File: config.mk
export PLATFORM = ihp-sg13g2
export DESIGN_NAME = wb_stage
export DESIGN_NICKNAME = d
export VERILOG_FILES = /design/src/rtl/wb_pkg.sv /design/src/rtl/wb_load_align.sv /design/src/rtl/wb_stage.sv
export SDC_FILE = /design/constraint.sdc
export NUM_CORES = 1
export LEC_CHECK = 0
export BUFFER_PORTS_ARGS = -buffer_cell sg13g2_buf_2
export CAP_MARGIN = 20
export CORE_MARGIN = 35
export CORE_UTILIZATION = 44
export CTS_CLUSTER_DIAMETER = 200
export DETAILED_ROUTE_END_ITERATION = 8
export PLACE_DENSITY_LB_ADDON = 0.05
export SLEW_MARGIN = 10
export SYNTH_ARGS = -nofsm -noshare
export SYNTH_HDL_FRONTEND = slang
export SYNTH_SLANG_ARGS = --single-unit
File: constraint.sdc
create_clock -name clk -period 1.37 [get_ports clk]
set_input_delay 0.2055 -clock clk [delete_from_list [all_inputs] [get_ports clk]]
set_output_delay 0.2055 -clock clk [all_outputs]
set_load 0.02 [all_outputs]
File: src/rtl/wb_pkg.sv
// Shared definitions for the writeback stage:
//   - result-source codes
//   - load funct3 codes
//   - FSM state type
package wb_pkg;

   // Result-source selector carried with each retiring instruction
   localparam logic [2:0] W_ALU  = 3'd0;
   localparam logic [2:0] W_LINK = 3'd1;
   localparam logic [2:0] W_LOAD = 3'd2;
   localparam logic [2:0] W_NONE = 3'd3;
   localparam logic [2:0] W_CSR  = 3'd4;

   // Load funct3 encodings
   localparam logic [2:0] LD_B  = 3'd0;
   localparam logic [2:0] LD_H  = 3'd1;
   localparam logic [2:0] LD_W  = 3'd2;
   localparam logic [2:0] LD_D  = 3'd3;
   localparam logic [2:0] LD_BU = 3'd4;
   localparam logic [2:0] LD_HU = 3'd5;
   localparam logic [2:0] LD_WU = 3'd6;

   typedef enum logic {
      S_IDLE     = 1'b0,
      S_WAIT_MEM = 1'b1
   } wb_state_t;

   // Non-load result types that produce a register write.
   // Codes 3 and 5..7 retire without writing.
   function automatic logic writes_rf(input logic [2:0] w_type);
      return (w_type == W_ALU) || (w_type == W_LINK) || (w_type == W_CSR);
   endfunction

endpackage

File: src/rtl/wb_load_align.sv
// Combinational load data aligner.
// Picks the byte/half/word lane out of a raw aligned memory word and
// sign- or zero-extends it to XLEN. LD, LWU on XLEN=32 and the unused
// funct3 7 pass the word through untouched. Misaligned offsets are not
// checked; the lane index simply drops the low address bits.
module wb_load_align
   import wb_pkg::*;
#(
   parameter int XLEN = 32
) (
   input  logic [2:0]                 fmt,
   input  logic [$clog2(XLEN/8)-1:0]  addr_lo,
   input  logic [XLEN-1:0]            rdata,
   output logic [XLEN-1:0]            result
);

   localparam int AW_LO = $clog2(XLEN/8);
   localparam int NB    = XLEN / 8;
   localparam int NH    = XLEN / 16;

   logic [7:0]      byte_lane [NB];
   logic [15:0]     half_lane [NH];
   logic [7:0]      byte_sel;
   logic [15:0]     half_sel;
   logic [XLEN-1:0] word_sx;
   logic [XLEN-1:0] word_zx;

   genvar gi;

   // Split the raw word into byte lanes
   generate
      for (gi = 0; gi < NB; gi++) begin : g_byte
         assign byte_lane[gi] = rdata[gi*8 +: 8];
      end
   endgenerate

   // Split the raw word into halfword lanes
   generate
      for (gi = 0; gi < NH; gi++) begin : g_half
         assign half_lane[gi] = rdata[gi*16 +: 16];
      end
   endgenerate

   assign byte_sel = byte_lane[addr_lo];
   assign half_sel = half_lane[addr_lo[AW_LO-1:1]];

   // Word lanes only exist on RV64; on RV32 a word is the whole bus
   generate
      if (XLEN == 64) begin : g_w64
         logic [31:0] w_sel;
         assign w_sel   = addr_lo[2] ? rdata[63:32] : rdata[31:0];
         assign word_sx = {{32{w_sel[31]}}, w_sel};
         assign word_zx = {32'd0, w_sel};
      end else begin : g_w32
         assign word_sx = rdata;
         assign word_zx = rdata;
      end
   endgenerate

   // Extend the selected lane according to funct3
   always_comb begin
      result = rdata;
      case (fmt)
         LD_B:    result = {{(XLEN-8){byte_sel[7]}}, byte_sel};
         LD_H:    result = {{(XLEN-16){half_sel[15]}}, half_sel};
         LD_W:    result = word_sx;
         LD_BU:   result = {{(XLEN-8){1'b0}}, byte_sel};
         LD_HU:   result = {{(XLEN-16){1'b0}}, half_sel};
         LD_WU:   result = word_zx;
         default: result = rdata;
      endcase
   end

endmodule

File: src/rtl/wb_stage.sv
// Registered, handshaked writeback stage.
// Accepts one retiring instruction per cycle. Non-loads write back on the
// following cycle. Loads park the stage in WAIT_MEM until mem_rvalid
// returns the data, then write back on the following cycle.
// Optional feature macro: WB_INSTRET_EN (64-bit retired-instruction counter).
module wb_stage
   import wb_pkg::*;
#(
   parameter int XLEN     = 32,
   parameter int LINK_INC = 4
) (
   input  logic                        clk,
   input  logic                        rst,
   input  logic                        in_valid,
   output logic                        in_ready,
   input  logic [4:0]                  in_rd,
   input  logic [2:0]                  in_w_type,
   input  logic [2:0]                  in_ld_fmt,
   input  logic [$clog2(XLEN/8)-1:0]   in_addr_lo,
   input  logic [XLEN-1:0]             in_rd_data,
   input  logic [XLEN-1:0]             in_pc,
   input  logic [XLEN-1:0]             in_csr_data,
   input  logic                        mem_rvalid,
   input  logic [XLEN-1:0]             mem_rdata,
   output logic                        rf_we,
   output logic [4:0]                  rf_waddr,
   output logic [XLEN-1:0]             rf_wdata,
   output logic                        retired,
   output logic [63:0]                 instret
);

   localparam int AW_LO = $clog2(XLEN/8);

   wb_state_t       state_reg, state_next;
   logic [4:0]      ld_rd_reg, ld_rd_next;
   logic [2:0]      ld_fmt_reg, ld_fmt_next;
   logic [AW_LO-1:0] ld_addr_reg, ld_addr_next;
   logic            rf_we_reg, rf_we_next;
   logic [4:0]      rf_waddr_reg, rf_waddr_next;
   logic [XLEN-1:0] rf_wdata_reg, rf_wdata_next;
   logic            retired_reg, retired_next;
   logic [XLEN-1:0] link_data;
   logic [XLEN-1:0] align_data;

   // Link value wraps naturally at XLEN bits
   assign link_data = in_pc + XLEN'(LINK_INC);

   wb_load_align #(
      .XLEN (XLEN)
   ) u_align (
      .fmt     (ld_fmt_reg),
      .addr_lo (ld_addr_reg),
      .rdata   (mem_rdata),
      .result  (align_data)
   );

   // State register
   always_ff @(posedge clk or posedge rst) begin
      if (rst) state_reg <= S_IDLE;
      else     state_reg <= state_next;
   end

   // Next state, load bookkeeping and writeback values
   always_comb begin
      state_next    = state_reg;
      ld_rd_next    = ld_rd_reg;
      ld_fmt_next   = ld_fmt_reg;
      ld_addr_next  = ld_addr_reg;
      rf_we_next    = 1'b0;
      retired_next  = 1'b0;
      rf_waddr_next = rf_waddr_reg;
      rf_wdata_next = rf_wdata_reg;
      case (state_reg)
         S_IDLE: begin
            if (in_valid) begin
               if (in_w_type == W_LOAD) begin
                  // mem_rvalid is deliberately not looked at in this cycle
                  ld_rd_next   = in_rd;
                  ld_fmt_next  = in_ld_fmt;
                  ld_addr_next = in_addr_lo;
                  state_next   = S_WAIT_MEM;
               end else begin
                  rf_we_next    = writes_rf(in_w_type) && (in_rd != 5'd0);
                  rf_waddr_next = in_rd;
                  retired_next  = 1'b1;
                  case (in_w_type)
                     W_ALU:   rf_wdata_next = in_rd_data;
                     W_LINK:  rf_wdata_next = link_data;
                     W_CSR:   rf_wdata_next = in_csr_data;
                     default: rf_wdata_next = rf_wdata_reg;
                  endcase
               end
            end
         end
         S_WAIT_MEM: begin
            if (mem_rvalid) begin
               rf_we_next    = (ld_rd_reg != 5'd0);
               rf_waddr_next = ld_rd_reg;
               rf_wdata_next = align_data;
               retired_next  = 1'b1;
               state_next    = S_IDLE;
            end
         end
         default: state_next = S_IDLE;
      endcase
   end

   // Latched load context and registered writeback outputs
   always_ff @(posedge clk or posedge rst) begin
      if (rst) begin
         ld_rd_reg    <= 5'd0;
         ld_fmt_reg   <= 3'd0;
         ld_addr_reg  <= '0;
         rf_we_reg    <= 1'b0;
         rf_waddr_reg <= 5'd0;
         rf_wdata_reg <= '0;
         retired_reg  <= 1'b0;
      end else begin
         ld_rd_reg    <= ld_rd_next;
         ld_fmt_reg   <= ld_fmt_next;
         ld_addr_reg  <= ld_addr_next;
         rf_we_reg    <= rf_we_next;
         rf_waddr_reg <= rf_waddr_next;
         rf_wdata_reg <= rf_wdata_next;
         retired_reg  <= retired_next;
      end
   end

   assign in_ready = (state_reg == S_IDLE);
   assign rf_we    = rf_we_reg;
   assign rf_waddr = rf_waddr_reg;
   assign rf_wdata = rf_wdata_reg;
   assign retired  = retired_reg;

`ifdef WB_INSTRET_EN
   logic [63:0] instret_reg;

   // Count each retirement on the same edge that raises the retired pulse
   always_ff @(posedge clk or posedge rst) begin
      if (rst)               instret_reg <= 64'd0;
      else if (retired_next) instret_reg <= instret_reg + 64'd1;
   end

   assign instret = instret_reg;
`else
   assign instret = 64'd0;
`endif

endmodule

File: ihp-sg13g2_excerpts/config.mk
# Excerpt of ihp-sg13g2/config.mk
# The design's config.mk overrides what is set with ?=.
export DONT_USE_CELLS += \
sg13g2_lgcp_1 \
sg13g2_sighold \
sg13g2_slgcp_1 \
sg13g2_dfrbp_2
export CORE_MARGIN ?= 17.5
export PLACE_DENSITY ?= 0.65
export MIN_ROUTING_LAYER    ?= Metal2
export MAX_ROUTING_LAYER    ?= Metal5
File: ihp-sg13g2_excerpts/tech.lef
# Excerpt of ihp-sg13g2/lef/sg13g2_tech.lef
LAYER Metal2
  TYPE ROUTING ;
  DIRECTION VERTICAL ;
  PITCH 0.48 ;
  WIDTH 0.20 ;
END Metal2
LAYER Metal3
  TYPE ROUTING ;
  DIRECTION HORIZONTAL ;
  PITCH 0.42 ;
  WIDTH 0.20 ;
END Metal3
LAYER Metal4
  TYPE ROUTING ;
  DIRECTION VERTICAL ;
  PITCH 0.48 ;
  WIDTH 0.20 ;
END Metal4
LAYER Metal5
  TYPE ROUTING ;
  DIRECTION HORIZONTAL ;
  PITCH 0.42 ;
  WIDTH 0.20 ;
END Metal5
# Excerpt of ihp-sg13g2/lef/sg13g2_stdcell.lef
SITE CoreSite
  CLASS CORE ;
  SIZE 0.48 BY 3.78 ;
END CoreSite
File: ihp-sg13g2_excerpts/setRC.tcl
# Excerpt of ihp-sg13g2/setRC.tcl
# Resistance in kohm and capacitance in pF, per um of wire. Final timing uses extracted values instead.
set_layer_rc -layer Metal2 -resistance 2.53519E-03 -capacitance 1.69121E-04
set_layer_rc -layer Metal3 -resistance 1.54329E-03 -capacitance 1.82832E-04
set_layer_rc -layer Metal4 -resistance 6.31424E-04 -capacitance 1.66454E-04
set_layer_rc -layer Metal5 -resistance 6.84051E-04 -capacitance 8.57431E-05
set_wire_rc -signal -resistance 2.07259E-03 -capacitance 1.73072E-04
set_wire_rc -clock -resistance 2.48603E-03 -capacitance 1.44812E-04
File: ihp-sg13g2_excerpts/cells.lib
/* An excerpt, not the whole library; the values are those that the flow read. It holds, for a
   selection of cell families, the type with the most total area after synthesis of the first run.
   Some cells of the worst setup path after synthesis of the first run are included. Delay tables
   are given for some arcs of that path. Of an arc's conditions, only those that set its delay on
   the path are kept. Further tables are examples, with their first few index points only. Other
   cells, attributes and tables are omitted. */
/* ihp-sg13g2/lib/sg13g2_stdcell_typ_1p20V_25C.lib */
library (sg13g2_stdcell_typ_1p20V_25C) {
  delay_model : table_lookup;
  capacitive_load_unit (1,pf);
  leakage_power_unit : "1pW";
  time_unit : "1ns";
  voltage_unit : "1V";
  nom_temperature : 25;
  nom_voltage : 1.2;
  operating_conditions (sg13g2_stdcell_typ_1p20V_25C) {
    process : 1;
    temperature : 25;
    voltage : 1.2;
  }
  power_lut_template (POWER_7x7ds1) {
    variable_1 : input_transition_time;
    variable_2 : total_output_net_capacitance;
  }
  lu_table_template (TIMING_DELAY_7x7ds1) {
    variable_1 : input_net_transition;
    variable_2 : total_output_net_capacitance;
  }
  power_lut_template (passive_POWER_7x1ds1) {
    variable_1 : input_transition_time;
  }
  cell (sg13g2_a221oi_1) {
    area : 14.5152;
    cell_leakage_power : 157.856;
    pin (Y) {
      direction : "output";
      function : "!((A1*A2)+(B1*B2)+C1)";
      max_capacitance : 0.3;
      internal_power () {
        related_pin : "C1";
        rise_power (POWER_7x7ds1) {
          index_1 ("0.0186, 0.0966, 0.174");
          index_2 ("0.001, 0.0234");
          values ( \
            "0.00379407, 0.00411218", \
            "0.0036482, 0.00386888", \
            "0.00378523, 0.00387392" \
          );
        }
      }
    }
    pin (A1) {
      direction : "input";
      capacitance : 0.00296655;
      rise_capacitance : 0.00294125;
      fall_capacitance : 0.00299185;
    }
    pin (A2) {
      direction : "input";
      capacitance : 0.00300247;
      rise_capacitance : 0.00305076;
      fall_capacitance : 0.00295419;
    }
    pin (B1) {
      direction : "input";
      capacitance : 0.00292453;
      rise_capacitance : 0.00291621;
      fall_capacitance : 0.00293285;
    }
    pin (B2) {
      direction : "input";
      capacitance : 0.00302059;
      rise_capacitance : 0.00308525;
      fall_capacitance : 0.00295594;
    }
    pin (C1) {
      direction : "input";
      capacitance : 0.0028559;
      rise_capacitance : 0.00293337;
      fall_capacitance : 0.00277843;
    }
  }
  cell (sg13g2_buf_1) {
    area : 7.2576;
    cell_leakage_power : 110.317;
    pin (X) {
      direction : "output";
      function : "A";
      max_capacitance : 0.3;
    }
    pin (A) {
      direction : "input";
      capacitance : 0.00226339;
      rise_capacitance : 0.00229273;
      fall_capacitance : 0.00223405;
    }
  }
  cell (sg13g2_buf_4) {
    area : 14.5152;
    pin (X) {
      direction : "output";
      function : "A";
      max_capacitance : 1.2;
      timing () {
        related_pin : "A";
        timing_sense : positive_unate;
        timing_type : combinational;
        cell_fall (TIMING_DELAY_7x7ds1) {
          index_1 ("0.0186, 0.0966, 0.174, 0.3294, 0.6408, 1.263, 2.5074");
          index_2 ("0.001, 0.0936, 0.156, 0.2592, 0.432, 0.72, 1.2");
          values ( \
            "0.0624446, 0.126646, 0.162059, 0.219971, 0.3164, 0.47678, 0.744084", \
            "0.0998451, 0.165055, 0.200625, 0.258456, 0.354944, 0.515315, 0.782426", \
            "0.124525, 0.191821, 0.227359, 0.285247, 0.381483, 0.541902, 0.809068", \
            "0.159644, 0.231784, 0.267445, 0.325087, 0.421314, 0.581694, 0.848629", \
            "0.206049, 0.287523, 0.324136, 0.381138, 0.476863, 0.636349, 0.903047", \
            "0.260422, 0.356317, 0.393672, 0.451581, 0.546171, 0.704788, 0.970741", \
            "0.316414, 0.433542, 0.476436, 0.536923, 0.632485, 0.792146, 1.05667" \
          );
        }
      }
    }
    pin (A) {
      direction : "input";
      capacitance : 0.00370215;
      rise_capacitance : 0.0038592;
      fall_capacitance : 0.00354511;
    }
  }
  cell (sg13g2_dfrbpq_1) {
    area : 48.9888;
    cell_leakage_power : 510.516;
    pin (Q) {
      direction : "output";
      function : "IQ";
      max_capacitance : 0.3;
    }
    pin (CLK) {
      direction : "input";
      capacitance : 0.00276968;
      rise_capacitance : 0.00296935;
      fall_capacitance : 0.00253673;
      internal_power () {
        rise_power (passive_POWER_7x1ds1) {
          index_1 ("0.0186, 0.0966");
          values ( \
            "0.0110468, 0.0106605" \
          );
        }
      }
    }
    pin (D) {
      direction : "input";
      capacitance : 0.00141962;
      rise_capacitance : 0.00140953;
      fall_capacitance : 0.00142972;
    }
    pin (RESET_B) {
      direction : "input";
      capacitance : 0.00508666;
      rise_capacitance : 0.00509659;
      fall_capacitance : 0.00507838;
    }
    ff (IQ,IQN) {
      clear : "RESET_B'";
      clocked_on : "CLK";
      next_state : "D";
    }
  }
  cell (sg13g2_mux2_1) {
    area : 18.144;
    pin (X) {
      direction : "output";
      function : "(!S*A0)+(S*A1)";
      max_capacitance : 0.3;
      timing () {
        related_pin : "S";
        timing_sense : negative_unate;
        timing_type : combinational;
        when : "(A0 * !A1)";
        cell_fall (TIMING_DELAY_7x7ds1) {
          index_1 ("0.0186, 0.0966, 0.174, 0.3294, 0.6408, 1.263, 2.5074");
          index_2 ("0.001, 0.0234, 0.039, 0.0648, 0.108, 0.18, 0.3");
          values ( \
            "0.138607, 0.204684, 0.240811, 0.299048, 0.395457, 0.555442, 0.821987", \
            "0.171992, 0.237997, 0.274246, 0.332492, 0.428918, 0.58914, 0.855724", \
            "0.193266, 0.259153, 0.295551, 0.353757, 0.450214, 0.610351, 0.876965", \
            "0.223782, 0.289763, 0.326061, 0.384371, 0.480781, 0.640974, 0.90745", \
            "0.268417, 0.334422, 0.370815, 0.429111, 0.525507, 0.685743, 0.952196", \
            "0.330238, 0.396961, 0.433315, 0.491585, 0.588106, 0.748273, 1.01484", \
            "0.412935, 0.481315, 0.517845, 0.576458, 0.672935, 0.833431, 1.0999" \
          );
        }
      }
    }
    pin (A0) {
      direction : "input";
      capacitance : 0.00278055;
      rise_capacitance : 0.00282301;
      fall_capacitance : 0.00273808;
    }
    pin (A1) {
      direction : "input";
      capacitance : 0.00288461;
      rise_capacitance : 0.0029269;
      fall_capacitance : 0.00284232;
    }
    pin (S) {
      direction : "input";
      capacitance : 0.00505031;
      rise_capacitance : 0.00509659;
      fall_capacitance : 0.00500403;
    }
  }
  cell (sg13g2_nand2_1) {
    area : 7.2576;
    cell_leakage_power : 81.2456;
    pin (Y) {
      direction : "output";
      function : "!(A*B)";
      max_capacitance : 0.3;
    }
    pin (A) {
      direction : "input";
      capacitance : 0.00288593;
      rise_capacitance : 0.00292764;
      fall_capacitance : 0.00284422;
    }
    pin (B) {
      direction : "input";
      capacitance : 0.00297812;
      rise_capacitance : 0.00309603;
      fall_capacitance : 0.0028602;
    }
  }
}
## The excerpt's cells in the synthesized netlist of the first run

Instances and area:

| cell | count | area of all instances (µm²) |
|---|---|---|
| dfrbpq_1 | 50 | 2449.4 |
| a221oi_1 | 67 | 972.5 |
| buf_1 | 79 | 573.4 |
| nand2_1 | 47 | 341.1 |
| mux2_1 | 15 | 272.2 |
| buf_4 | 8 | 116.1 |
| other types (34) | 288 | 3112.9 |
| total | 554 | 7837.6 |

## Worst setup path after synthesis of the first run, arc by arc

Ideal clock, no wire load.

- Path kind: input to register
- Input arrival: 0.2055 ns

Arcs:

| cell | pins | transitions | input slew (ns) | load (pF) | arc delay (ns) | arrival at the output (ns) |
|---|---|---|---|---|---|---|
| buf_8 | A->X | rise->rise | 0.0000 | 0.0200 | 0.0542 | 0.2598 |
| nand4_1 | B->Y | rise->fall | 0.0226 | 0.0036 | 0.0928 | 0.3526 |
| buf_4 | A->X | fall->fall | 0.0778 | 0.0343 | 0.1142 | 0.4668 |
| or4_2 | A->X | fall->fall | 0.0422 | 0.0063 | 0.2518 | 0.7186 |
| nor3_1 | B->Y | fall->rise | 0.0576 | 0.0051 | 0.1206 | 0.8392 |
| mux2_1 | S->X | rise->fall | 0.1072 | 0.0030 | 0.1807 | 1.0199 |
| a221oi_1 | B2->Y | fall->rise | 0.0355 | 0.0014 | 0.1173 | 1.1372 |

- Data arrival time: 1.1372 ns
- Required time: 1.2320 ns
- Path slack: 0.0948 ns

==> results of run 1 <==
[layer usage]
layer | share of wire, % | up-vias | global-route usage, % | wire length [um]
Metal2 | 49 | 2366 | 21.9 | 15000
Metal5 | 0.20 | - | 0 | 60
Metal1 | - | 2466 | - | -
Metal3 | 47 | 170 | 16.3 | 14500
Metal4 | 3.1 | 6 | 0.0936 | 935
[stage by stage]
| stage | util (%) | worst slack [ns] | total power, mW |
|---|---|---|---|
| after floorplan | - | 0.0821 | 3.46 |
| after global placement | 58.0 | -0.151 | 4.10 |
| after detailed placement | 58.0 | -0.152 | 4.12 |
| after CTS | 58.9 | 0.0927 | 4.72 |
| after global routing | 59.0 | 0.0137 | 4.94 |
| final | 59.0 | 0.0997 | 4.73 |
[worst max-delay path, cell delays in order (launching register included)]
cell and delay, ns:
dfrbpq_1 0.23, buf_1 0.18, inv_1 0.07, a21o_1 0.19, a221oi_1 0.24, a221oi_1 0.13, a21o_1 0.13
[power breakdown]
part / internal [mW] / switching (mW)
Clock: 0.256 / 0.354
Combinational: 0.693 / 0.927
Sequential: 2.36 / 0.132
[cells in the mapped netlist, types with 4 or more instances]
library cell	n	area share, %
a21o_1	20	3.2
nand3b_1	4	0.65
buf_4	8	1.5
buf_1	79	7.3
o21ai_1	24	2.8
inv_1	29	2.0
xnor2_1	10	1.9
and2_1	17	2.0
dfrbpq_1	50	31
nand3_1	12	1.4
buf_8	5	1.5
a21oi_1	31	3.6
mux4_1	8	3.9
nand2_1	47	4.4
a221oi_1	67	12
nor2b_1	7	0.81
a22oi_1	16	2.2
nor3_1	4	0.46
and3_1	6	0.97
nand2b_1	6	0.69
nor2_1	31	2.9
nand4_1	12	1.7
mux2_1	15	3.5
buf_2	15	1.7
nor4_1	9	1.3
[final timing paths]
kind                                            start                  endpoint  slack, ns  cells past startpoint
setup / recovery           ld_addr_reg[1]$_DFFE_PP0P_   rf_wdata[6]$_DFFE_PP0P_        0.1                      6
hold / removal                             mem_rvalid       state_reg$_DFF_PP0_       0.12                      2
setup reg to reg           ld_addr_reg[1]$_DFFE_PP0P_   rf_wdata[6]$_DFFE_PP0P_        0.1                      6
hold reg to reg               rf_waddr[1]$_DFFE_PP0P_   rf_waddr[1]$_DFFE_PP0P_       0.28                      2
max in group asynchronous                         rst  rf_wdata[27]$_DFFE_PP0P_       0.67                      4
min in group asynchronous                         rst       state_reg$_DFF_PP0_       0.30                      2
[cell type report]
type | instances | area (sq um)
Sequential cell | 50 | 2450
Clock buffer | 9 | 131
Fill cell | 986 | 7010
Tie cell | 64 | 464
Timing Repair Buffer | 283 | 2570
Multi-Input combinational cell | 365 | 4270
Inverter | 30 | 169
Clock inverter | 6 | 32.7
[cells by family after synthesis]
logic type	after synthesis
DFF	50
and+or+nand+nor	169
other	1
buffers and inverters	138
xor gates and xnor gates	13
muxes	24
AOI/OAI and AO/OA	159
==> qor.csv, run 1 <==
stage,metric,value,unit
outcome,status,"finished, final reports clean",
yosys,Post-Syn Instances,554,
clock_tree,post-CTS setup buffers,0,
power_and_ir_drop,pwr dens,469,nW/um^2
layout,share of layout cells above drive strength 1,29.0,%
grt,largest net degree at the start of global routing,9,
clock_tree,CTS Root Cell,buf_4,
layout,post-route cell area,10100,sq um
layout,Finished Layout Cells,807,
die,Placement Rows,34,
grt,number of global-route vias before repair,5128,
layout,"commonest cells after routing, fill and taps aside","199 x buf_2, 73 x buf_1, 67 x a221oi_1, 64 x tielo, 50 x dfrbpq_1",
timing,pins over their fanout limit,0,
setup_path,Critical Path End Type,flip-flop,
timing,RSZ-0062 raised after global routing,false,
clock_tree,CTS buffer count,9,
placed_design,post-DP HPWL,27.3,mm
clock_tree,CTS Sinks,50,
yosys,complex-gate fraction of the synthesized area,24.4,%
yosys,post-synthesis sequential area ratio,31.3,%
routing,# DRC,0,
routing,DR iter-0 viols,462,
clock_tree,CTS hold repair buffers,0,
yosys,flop and latch count out of synthesis,50,
timing,fin. max-slew vios,0,
yosys,multiplexer share of the synthesized area,7.62,%
routing,Routed Wire Length,30.6,mm
die,DIE HEIGHT,203,um
timing,min Tclk post-route,1.27,ns
grt,initial antenna violation count,0,
layout,max FFs per register,32,
setup_path,CP max FO,8,
die,io pins,249,
die,core footprint,17100,sq um
yosys,Synth warnings,1,
grt,GR Overflow Total,0,
timing,final period utilization,92.7,%
routing,DR vias/cell,6.21,
routing,routed length per placed instance,37.9,um
die,Die Wd,203,um
yosys,fraction of the mapped netlist area in simple logic gates,19.8,%
setup_path,CP Data Required Time,1.50,ns
clock_tree,CTS Buffer Depth,2,
clock_tree,worst skew pair latency,0.25,ns
power_and_ir_drop,leakage,487,nW
yosys,Post-synth top flop,dfrbpq_1,
setup_path,Worst setup SP type,flip-flop,
clock_tree,"CTS clk-pin slew, worst paths",0.05,ns
routing,via count,5008,
timing,Setup-failing EPs final,0,
yosys,largest family of logic cells by synthesized area,compound AO/OA/AOI/OAI gates,
timing,Peak Freq,787,MHz
layout,"commonest non-fill, non-tap cell in the layout",buf_2,
layout,Antenna Cells,0,
timing,normalized max-slew margin,88.0,%
timing,Slew @ Worst Pin,0.300,ns
placed_design,Placement Cell Area,9900,sq um
placed_design,placed insts,792,
grt,All-Layer GR Usage,9.44,%
setup_path,CP arrival,1.40,ns
clock_tree,post-cts resize count,0,
worst_hold_path,Hold Crit Class,in -> reg,
timing,setup tns final,0,ns
power_and_ir_drop,Max IR drop VDD,6.88,mV
yosys,Syn Std Cell Area,7840,sq um
yosys,XOR/XNOR Fraction of Synth Area,2.41,%
die,tap cells,0,
placed_design,RD Place Congestion,0.624,
placed_design,Port Buffer Count,184,
clock_tree,H-tree depth,3,
setup_path,critical path type,reg -> reg,
layout,P&R area growth vs syn,28.6,%
routing,Initial DRT Pass Iterations,5,
timing,Max Clock Skew,0.0170,ns
die,Starting Density,45.9,%
routing,post-route ant nets,0,
timing,Final Hold Fails,0,
timing,Hold WS,0.124,ns
yosys,count of cell types in the netlist,40,
die,die area,41400,sq um
grt,first-pass GRT wire length,42.4,mm
clock_tree,CTS tree,built,
yosys,syn_area_per_cell,14.1,sq um
run,Max-Cap Viols,0,
layout,# nets final,948,
Note: power is estimated with default switching activity, not from simulation.
==> run 2: changes to the inputs <==
--- a/config.mk
+++ b/config.mk
@@ -5,13 +5,15 @@
 export SDC_FILE = /design/constraint.sdc
 export NUM_CORES = 1
 export LEC_CHECK = 0
+export ABC_AREA = 1
 export BUFFER_PORTS_ARGS = -buffer_cell sg13g2_buf_2
 export CAP_MARGIN = 20
 export CORE_MARGIN = 35
-export CORE_UTILIZATION = 44
+export CORE_UTILIZATION = 43
 export CTS_CLUSTER_DIAMETER = 200
 export DETAILED_ROUTE_END_ITERATION = 8
 export PLACE_DENSITY_LB_ADDON = 0.05
+export RECOVER_POWER = 100
 export SLEW_MARGIN = 10
 export SYNTH_ARGS = -nofsm -noshare
 export SYNTH_HDL_FRONTEND = slang
==> qor.csv, run 2 <==
stage,metric,value,unit,change
die,core footprint,16900,sq um,"was 17,100 sq um"
clock_tree,CTS Sinks,50,,unchanged
die,tap cells,0,,unchanged
setup_path,Worst setup SP type,primary input,,was flip-flop
yosys,flop and latch count out of synthesis,50,,unchanged
power_and_ir_drop,pwr dens,464,nW/um^2,was 469 nW/um^2
clock_tree,H-tree depth,3,,unchanged
clock_tree,"CTS clk-pin slew, worst paths",0.06,ns,was 0.05 ns
yosys,Post-synth top flop,dfrbpq_1,,unchanged
clock_tree,worst skew pair latency,0.24,ns,was 0.25 ns
die,Starting Density,44.1,%,was 45.9%
timing,Max Clock Skew,0.00947,ns,was 0.0170 ns
die,die area,40700,sq um,"was 41,400 sq um"
layout,P&R area growth vs syn,34.7,%,was 28.6%
grt,initial antenna violation count,0,,unchanged
layout,share of layout cells above drive strength 1,23.0,%,was 29.0%
layout,post-route cell area,10000,sq um,"was 10,100 sq um"
yosys,"top cells by area, synth","dfrbpq_1 33%, nand3_1 9.1%, buf_1 9.0%, nand2_1 8.8%, o21ai_1 8.8%",,"was dfrbpq_1 31%, a221oi_1 12%, buf_1 7.3%, nand2_1 4.4%, mux4_1 3.9%"
setup_path,CP arrival,2.09,ns,was 1.40 ns
grt,number of global-route vias before repair,5344,,"was 5,128"
outcome,failing checks,negative setup slack,,
timing,final period utilization,143,%,was 92.7%
yosys,post-synthesis sequential area ratio,32.9,%,was 31.3%
grt,GR Overflow Total,0,,unchanged
timing,Setup-failing EPs final,17,,was 0
timing,Peak Freq,511,MHz,was 787 MHz
routing,Initial DRT Pass Iterations,4,,was 5
die,Die Wd,202,um,was 203 um
setup_path,CP max FO,5,,was 8
yosys,fraction of the mapped netlist area in simple logic gates,27.8,%,was 19.8%
yosys,count of cell types in the netlist,26,,was 40
layout,max FFs per register,32,,unchanged
run,Max-Cap Viols,0,,unchanged
timing,RSZ-0062 raised after global routing,true,,was false
clock_tree,CTS Root Cell,buf_4,,unchanged
layout,Fill cells,1037,,was 986
setup_path,"Slowest-stage cell, CP",nand4_1,,was a221oi_1
routing,routed length per placed instance,32.9,um,was 37.9 um
setup_path,critical path type,in -> reg,,was reg -> reg
setup_path,ordered cell list for the critical path,buf_16 -> nand2_2 -> nor3_2 -> nand4_1 -> nor3_2 -> nand4_1 -> nor3_2 -> nand4_1 -> nor3_2 -> nand4_1 -> buf_2 -> nor3_2 -> nand3_1 -> nand2b_1 -> nand3_1 -> nand2_1 -> nand2_2 -> nand2_2,,was buf_1 -> inv_1 -> a21o_1 -> a221oi_1 -> a221oi_1 -> a21o_1
routing,# DRC,0,,unchanged
layout,Util after Layout,59.4,%,was 59.0%
yosys,"count leader, synth",buf_1,,unchanged
yosys,top-area cell type share of the netlist area,32.9,%,was 31.3%
clock_tree,CTS tree,built,,unchanged
setup_path,critical path's most frequent cell,nor3_2,,
yosys,complex-gate fraction of the synthesized area,20.5,%,was 24.4%
placed_design,Port Buffer Count,184,,unchanged
layout,area of the multi-input gates,3780,sq um,was 4270 sq um
yosys,Synth warnings,1,,unchanged
placed_design,placed insts,886,,was 792
routing,Routed Wire Length,30.3,mm,was 30.6 mm
placed_design,RD Place Congestion,0.603,,was 0.624
power_and_ir_drop,leakage,466,nW,was 487 nW
timing,fin. max-slew vios,0,,unchanged
worst_hold_path,Hold Crit Class,in -> reg,,unchanged
routing,post-route ant nets,0,,unchanged
timing,normalized max-slew margin,89.2,%,was 88.0%
yosys,Syn Std Cell Area,7450,sq um,was 7840 sq um
die,DIE HEIGHT,202,um,was 203 um
yosys,XOR/XNOR Fraction of Synth Area,0,%,was 2.41%
clock_tree,CTS Buffer Depth,2,,unchanged
die,io pins,249,,unchanged
setup_path,Critical Path End Type,flip-flop,,unchanged
setup_path,"slowest stage delay, CP",0.18,ns,was 0.24 ns
timing,min Tclk post-route,1.96,ns,was 1.27 ns
clock_tree,CTS hold repair buffers,0,,unchanged
timing,final worst slack,-0.586,ns,was 0.0997 ns
grt,All-Layer GR Usage,9.68,%,was 9.44%
yosys,Post-synth top cells,"92 x buf_1, 90 x nand2_1, 78 x inv_1",,"was 79 x buf_1, 67 x a221oi_1, 50 x dfrbpq_1"
placed_design,post-DP HPWL,26.6,mm,was 27.3 mm
timing,Slew @ Worst Pin,0.270,ns,was 0.300 ns
layout,"commonest non-fill, non-tap cell in the layout",buf_2,,unchanged
routing,via count,5184,,"was 5,008"
layout,Antenna Cells,0,,unchanged
yosys,Post-Syn Instances,636,,was 554
layout,# nets final,1064,,was 948
yosys,syn_area_per_cell,11.7,sq um,was 14.1 sq um
timing,pins over their fanout limit,0,,unchanged
grt,first-pass GRT wire length,42.9,mm,was 42.4 mm
routing,DR iter-0 viols,270,,was 462
placed_design,Placement Cell Area,9640,sq um,was 9900 sq um
timing,Hold WS,0.119,ns,was 0.124 ns
layout,Finished Layout Cells,923,,was 807
yosys,"area leader, netlist",dfrbpq_1,,unchanged
outcome,status,"finished, violations left",,"was finished, final reports clean"
grt,largest net degree at the start of global routing,9,,unchanged
yosys,multiplexer share of the synthesized area,1.70,%,was 7.62%
power_and_ir_drop,Max IR drop VDD,10.3,mV,was 6.88 mV
setup_path,CP Data Required Time,1.50,ns,about the same
yosys,largest family of logic cells by synthesized area,simple AND/OR/NAND/NOR gates,,was compound AO/OA/AOI/OAI gates
layout,Storage cell area,2450,sq um,unchanged
die,Placement Rows,34,,unchanged
layout,"commonest cells after routing, fill and taps aside","156 x buf_2, 141 x buf_1, 85 x nand2_1, 75 x nand3_1, 73 x inv_1",,"was 199 x buf_2, 73 x buf_1, 67 x a221oi_1, 64 x tielo, 50 x dfrbpq_1"
timing,Final Hold Fails,0,,unchanged
clock_tree,CTS buffer count,9,,unchanged
routing,DR vias/cell,5.62,,was 6.21
-- run 2: area by class of cell --
cell class	instances	share of cell area [%]
Clock buffer	9	1.30
Clock inverter	6	0.325
Timing Repair Buffer	309	27.2
Inverter	79	4.50
Sequential cell	50	24.4
Multi-Input combinational cell	406	37.6
Tie cell	64	4.63
-- run 2: per-stage QoR --
stage          setup slack, ns  setup TNS (ns)  power (mW)
2_1_floorplan           -0.732           -7.43        3.42
3_3_place_gp            -0.694           -8.67        4.06
3_5_place_dp            -0.813          -10.40        4.08
4_1_cts                 -0.524           -9.13        4.70
5_1_grt                 -0.735           -9.49        4.92
6_report                -0.586           -6.75        4.66
-- run 2: routing by layer --
layer	track usage [%]	routed length, um
Metal5	0	4
Metal4	1.26	1820
Metal3	15.3	13400
Metal2	23.1	15100
-- run 2: what timing repair did --
action                     4_1_cts  5_1_grt
resized for setup               24       11
setup buffers                   43       17
setup endpoints to repair       17       30
pin swaps                       10       10
-- run 2: cell families after synthesis --
group / after synthesis
compound gates: 156
buf+inv: 179
flops: 50
mux: 7
other cells: 1
simple gates: 243
-- run 2: path summary, 6_finish.rpt --
path | startpoint | endpoint | slack, ns | cells past startpoint
hold / removal | mem_rvalid | state_reg$_DFF_PP0_ | 0.12 | 2
hold reg to reg | rf_wdata[30]$_DFFE_PP0P_ | rf_wdata[30]$_DFFE_PP0P_ | 0.30 | 2
min in group asynchronous | rst | ld_rd_reg[4]$_DFFE_PP0P_ | 0.32 | 2
setup / recovery | in_pc[2] | rf_wdata[31]$_DFFE_PP0P_ | -0.59 | 18
setup reg to reg | ld_addr_reg[1]$_DFFE_PP0P_ | rf_wdata[19]$_DFFE_PP0P_ | -0.03 | 12
max in group asynchronous | rst | rf_wdata[30]$_DFFE_PP0P_ | 0.51 | 4
-- run 2: worst max-delay path, delay by kind of cell --
kind | cells | cell delay, ns
buffers and inverters | 2 | 0.16
and+or+nand+nor | 16 | 1.71
-- run 2: power by group --
part	internal (mW)	total, mW	switching (mW)
Combinational	0.564	1.51	0.950
Sequential	2.42	2.55	0.134
Clock	0.256	0.600	0.344
Total	3.24	4.66	1.43
==> run 3: changes to the inputs <==
--- a/config.mk
+++ b/config.mk
@@ -9,7 +9,7 @@
 export BUFFER_PORTS_ARGS = -buffer_cell sg13g2_buf_2
 export CAP_MARGIN = 20
 export CORE_MARGIN = 35
-export CORE_UTILIZATION = 43
+export CORE_UTILIZATION = 45
 export CTS_CLUSTER_DIAMETER = 200
 export DETAILED_ROUTE_END_ITERATION = 8
 export PLACE_DENSITY_LB_ADDON = 0.05
==> constraint.sdc (replaced) <==
create_clock -name clk -period 2.4 [get_ports clk]
set_input_delay 0.36 -clock clk [delete_from_list [all_inputs] [get_ports clk]]
set_output_delay 0.36 -clock clk [all_outputs]
set_load 0.02 [all_outputs]
==> qor.csv, run 3 (same netlist as run 2, synthesis figures left out) <==
stage,metric,value,unit,change
clock_tree,worst skew pair latency,0.24,ns,about the same
clock_tree,CTS buffer count,9,,unchanged
timing,setup tns final,0,ns,was -6.75 ns
grt,GR Overflow Total,0,,unchanged
setup_path,CP max FO,4,,was 5
placed_design,Port Buffer Count,184,,unchanged
timing,fin. max-slew vios,0,,unchanged
layout,P&R area growth vs syn,25.3,%,was 34.7%
die,DIE HEIGHT,199,um,was 202 um
layout,max FFs per register,32,,unchanged
setup_path,"Slowest-stage cell, CP",nand4_1,,unchanged
layout,share of layout cells above drive strength 1,19.4,%,was 23.0%
timing,final period utilization,95.8,%,
routing,Initial DRT Pass Iterations,4,,unchanged
die,Die Wd,199,um,was 202 um
power_and_ir_drop,sequential share of power,55.8,%,was 54.7%
setup_path,register-to-register path setup slack,0.61,ns,was -0.03 ns
clock_tree,CTS hold repair buffers,0,,unchanged
grt,number of global-route vias before repair,4899,,"was 5,344"
layout,"commonest cells after routing, fill and taps aside","146 x buf_2, 106 x buf_1, 89 x nand2_1, 84 x inv_1, 75 x nand3_1",,"was 156 x buf_2, 141 x buf_1, 85 x nand2_1, 75 x nand3_1, 73 x inv_1"
routing,post-route ant nets,0,,unchanged
die,die area,39500,sq um,"was 40,700 sq um"
power_and_ir_drop,pwr dens,278,nW/um^2,was 464 nW/um^2
timing,final worst slack,0.102,ns,was -0.586 ns
setup_path,ordered cell list for the critical path,buf_2 -> nand2_2 -> nor3_2 -> nand4_1 -> buf_2 -> nor3_2 -> nand4_1 -> nor3_2 -> nand4_1 -> nor3_2 -> nand4_1 -> buf_2 -> nor2_2 -> nand2_2 -> nor2_2 -> a21oi_1 -> o21ai_1 -> nand2_1 -> nand2_1,,was buf_16 -> nand2_2 -> nor3_2 -> nand4_1 -> nor3_2 -> nand4_1 -> nor3_2 -> nand4_1 -> nor3_2 -> nand4_1 -> buf_2 -> nor3_2 -> nand3_1 -> nand2b_1 -> nand3_1 -> nand2_1 -> nand2_2 -> nand2_2
timing,normalized max-slew margin,79.6,%,was 89.2%
routing,via count,4812,,"was 5,184"
timing,Max Clock Skew,0.00530,ns,was 0.00947 ns
grt,first-pass GRT wire length,39.2,mm,was 42.9 mm
timing,pins over their fanout limit,0,,unchanged
grt,initial antenna violation count,0,,unchanged
power_and_ir_drop,Max IR drop VDD,6.46,mV,was 10.3 mV
setup_path,Critical Path End Type,flip-flop,,unchanged
clock_tree,CTS tree,built,,unchanged
die,Starting Density,46.4,%,was 44.1%
die,Placement Rows,33,,was 34
timing,Hold WS,0.256,ns,was 0.119 ns
setup_path,CP Data Required Time,2.53,ns,was 1.50 ns
clock_tree,CTS Buffer Depth,2,,unchanged
clock_tree,CTS Sinks,50,,unchanged
clock_tree,H-tree depth,3,,unchanged
setup_path,"slowest stage delay, CP",0.22,ns,was 0.18 ns
timing,Setup-failing EPs final,0,,was 17
routing,DR iter-0 viols,329,,was 270
placed_design,DP Worst Slack,-0.0892,ns,was -0.813 ns
power_and_ir_drop,total power,2.59,mW,was 4.66 mW
power_and_ir_drop,net switching power,0.789,mW,was 1.43 mW
layout,Util after Layout,58.2,%,was 59.4%
power_and_ir_drop,leakage,441,nW,was 466 nW
outcome,status,"finished, final reports clean",,"was finished, violations left"
routing,routed length per placed instance,32.9,um,about the same
timing,Slew @ Worst Pin,0.511,ns,was 0.270 ns
clock_tree,"CTS clk-pin slew, worst paths",0.05,ns,was 0.06 ns
die,core footprint,16000,sq um,"was 16,900 sq um"
clock_tree,CTS Root Cell,buf_4,,unchanged
grt,largest net degree at the start of global routing,9,,unchanged
die,io pins,249,,unchanged
routing,DR vias/cell,5.56,,was 5.62
power_and_ir_drop,Combinational Power Share,30.9,%,was 32.5%
grt,All-Layer GR Usage,9.32,%,was 9.68%
routing,# DRC,0,,unchanged
setup_path,Worst Path Buf+Inv,3,,was 2
worst_hold_path,Hold Crit Class,in -> reg,,unchanged
run,Max-Cap Viols,0,,unchanged
layout,"commonest non-fill, non-tap cell in the layout",buf_2,,unchanged
routing,Routed Wire Length,28.5,mm,was 30.3 mm
die,tap cells,0,,unchanged
power_and_ir_drop,Switching Share,30.4,%,was 30.6%
timing,min Tclk post-route,2.30,ns,
timing,Final Hold Fails,0,,unchanged
placed_design,RD Place Congestion,0.605,,was 0.603
power_and_ir_drop,Int Pwr,1.80,mW,was 3.24 mW
setup_path,critical path type,in -> reg,,unchanged
power_and_ir_drop,Clk network pwr share,13.2,%,was 12.9%
setup_path,Worst setup SP type,primary input,,unchanged
setup_path,CP arrival,2.42,ns,was 2.09 ns
placed_design,post-DP HPWL,25.4,mm,was 26.6 mm
layout,Fill cells,1023,,"was 1,037"
layout,Antenna Cells,0,,unchanged
setup_path,Crit path max-delay family,simple AND/OR/NAND/NOR gates,,unchanged
timing,Peak Freq,435,MHz,
layout,# nets final,1007,,"was 1,064"
## run 3: cell count changes in the layout (fill, tap and decap cells not counted)
cell and change:
a21oi_1 +2, nand2_1 +4, nor2_2 -5, buf_1 -35, nand2_2 -4, a21oi_2 -2, inv_1 +11, buf_16 -1
buf_4 -1, inv_2 -11, buf_8 -10, nor2_1 +5, buf_2 -10
## run 3: layout make-up
class	count	area, sq um	share of cell area [%]
multi-input combinational	406	3730	40.0
sequential	50	2450	26.2
timing repair buffer	252	2090	22.4
tie	64	464	4.97
inverter	79	432	4.62
clock buffer	9	131	1.40
clock inverter	6	32.7	0.350
## run 3: per-layer routing
layer   part of all wire [%]  GRT usage [%]  wire length [um]
Metal2                    50           22.4             14300
Metal3                    46           15.4             13200
Metal4                   3.2          0.156               916
Metal5                 0.088              0                25
## run 3: power groups by stage
stage / Combinational (mW) / Clock, mW / Sequential [mW]
3_3_place_gp: 0.822 / 0 / 1.46
3_5_place_dp: 0.829 / 0 / 1.47
5_1_grt: 0.893 / 0.376 / 1.46
2_1_floorplan: 0.408 / 0 / 1.54
4_1_cts: 0.832 / 0.347 / 1.45
6_report: 0.802 / 0.342 / 1.45
## run 3: worst register-to-register path: stages (launching register included)
cell	delay (ns)
dfrbpq_1	0.20
inv_1	0.10
a21oi_1	0.09
o21ai_1	0.05
nand3_1	0.12
o21ai_1	0.10
buf_1	0.17
inv_1	0.12
o21ai_1	0.15
inv_1	0.16
buf_1	0.17
o21ai_1	0.08
nand3_1	0.10
o21ai_1	0.06
## run 3: per-stage QoR
step,instance area [sq um],cells
3_5_place_dp,9200,846
4_1_cts,9370,861
3_3_place_gp,9200,846
2_1_floorplan,7910,699
6_report,9340,866
5_1_grt,9340,866
## run 3: worst paths after layout
check,from,to,depth (start not counted)
hold reg to reg,rf_wdata[28]$_DFFE_PP0P_,rf_wdata[28]$_DFFE_PP0P_,2
min in group asynchronous,rst,rf_wdata[22]$_DFFE_PP0P_,2
setup / recovery,in_pc[2],rf_wdata[28]$_DFFE_PP0P_,19
max in group asynchronous,rst,rf_waddr[3]$_DFFE_PP0P_,5
setup reg to reg,ld_addr_reg[1]$_DFFE_PP0P_,rf_wdata[19]$_DFFE_PP0P_,13
hold / removal,mem_rvalid,state_reg$_DFF_PP0_,2
## run 3: repair_timing
| action | 4_1_cts | 5_1_grt |
|---|---|---|
| setup buffers | 0 | 5 |
| endpoints found under the setup margin | 0 | 4 |
| resized for setup | 0 | 2 |
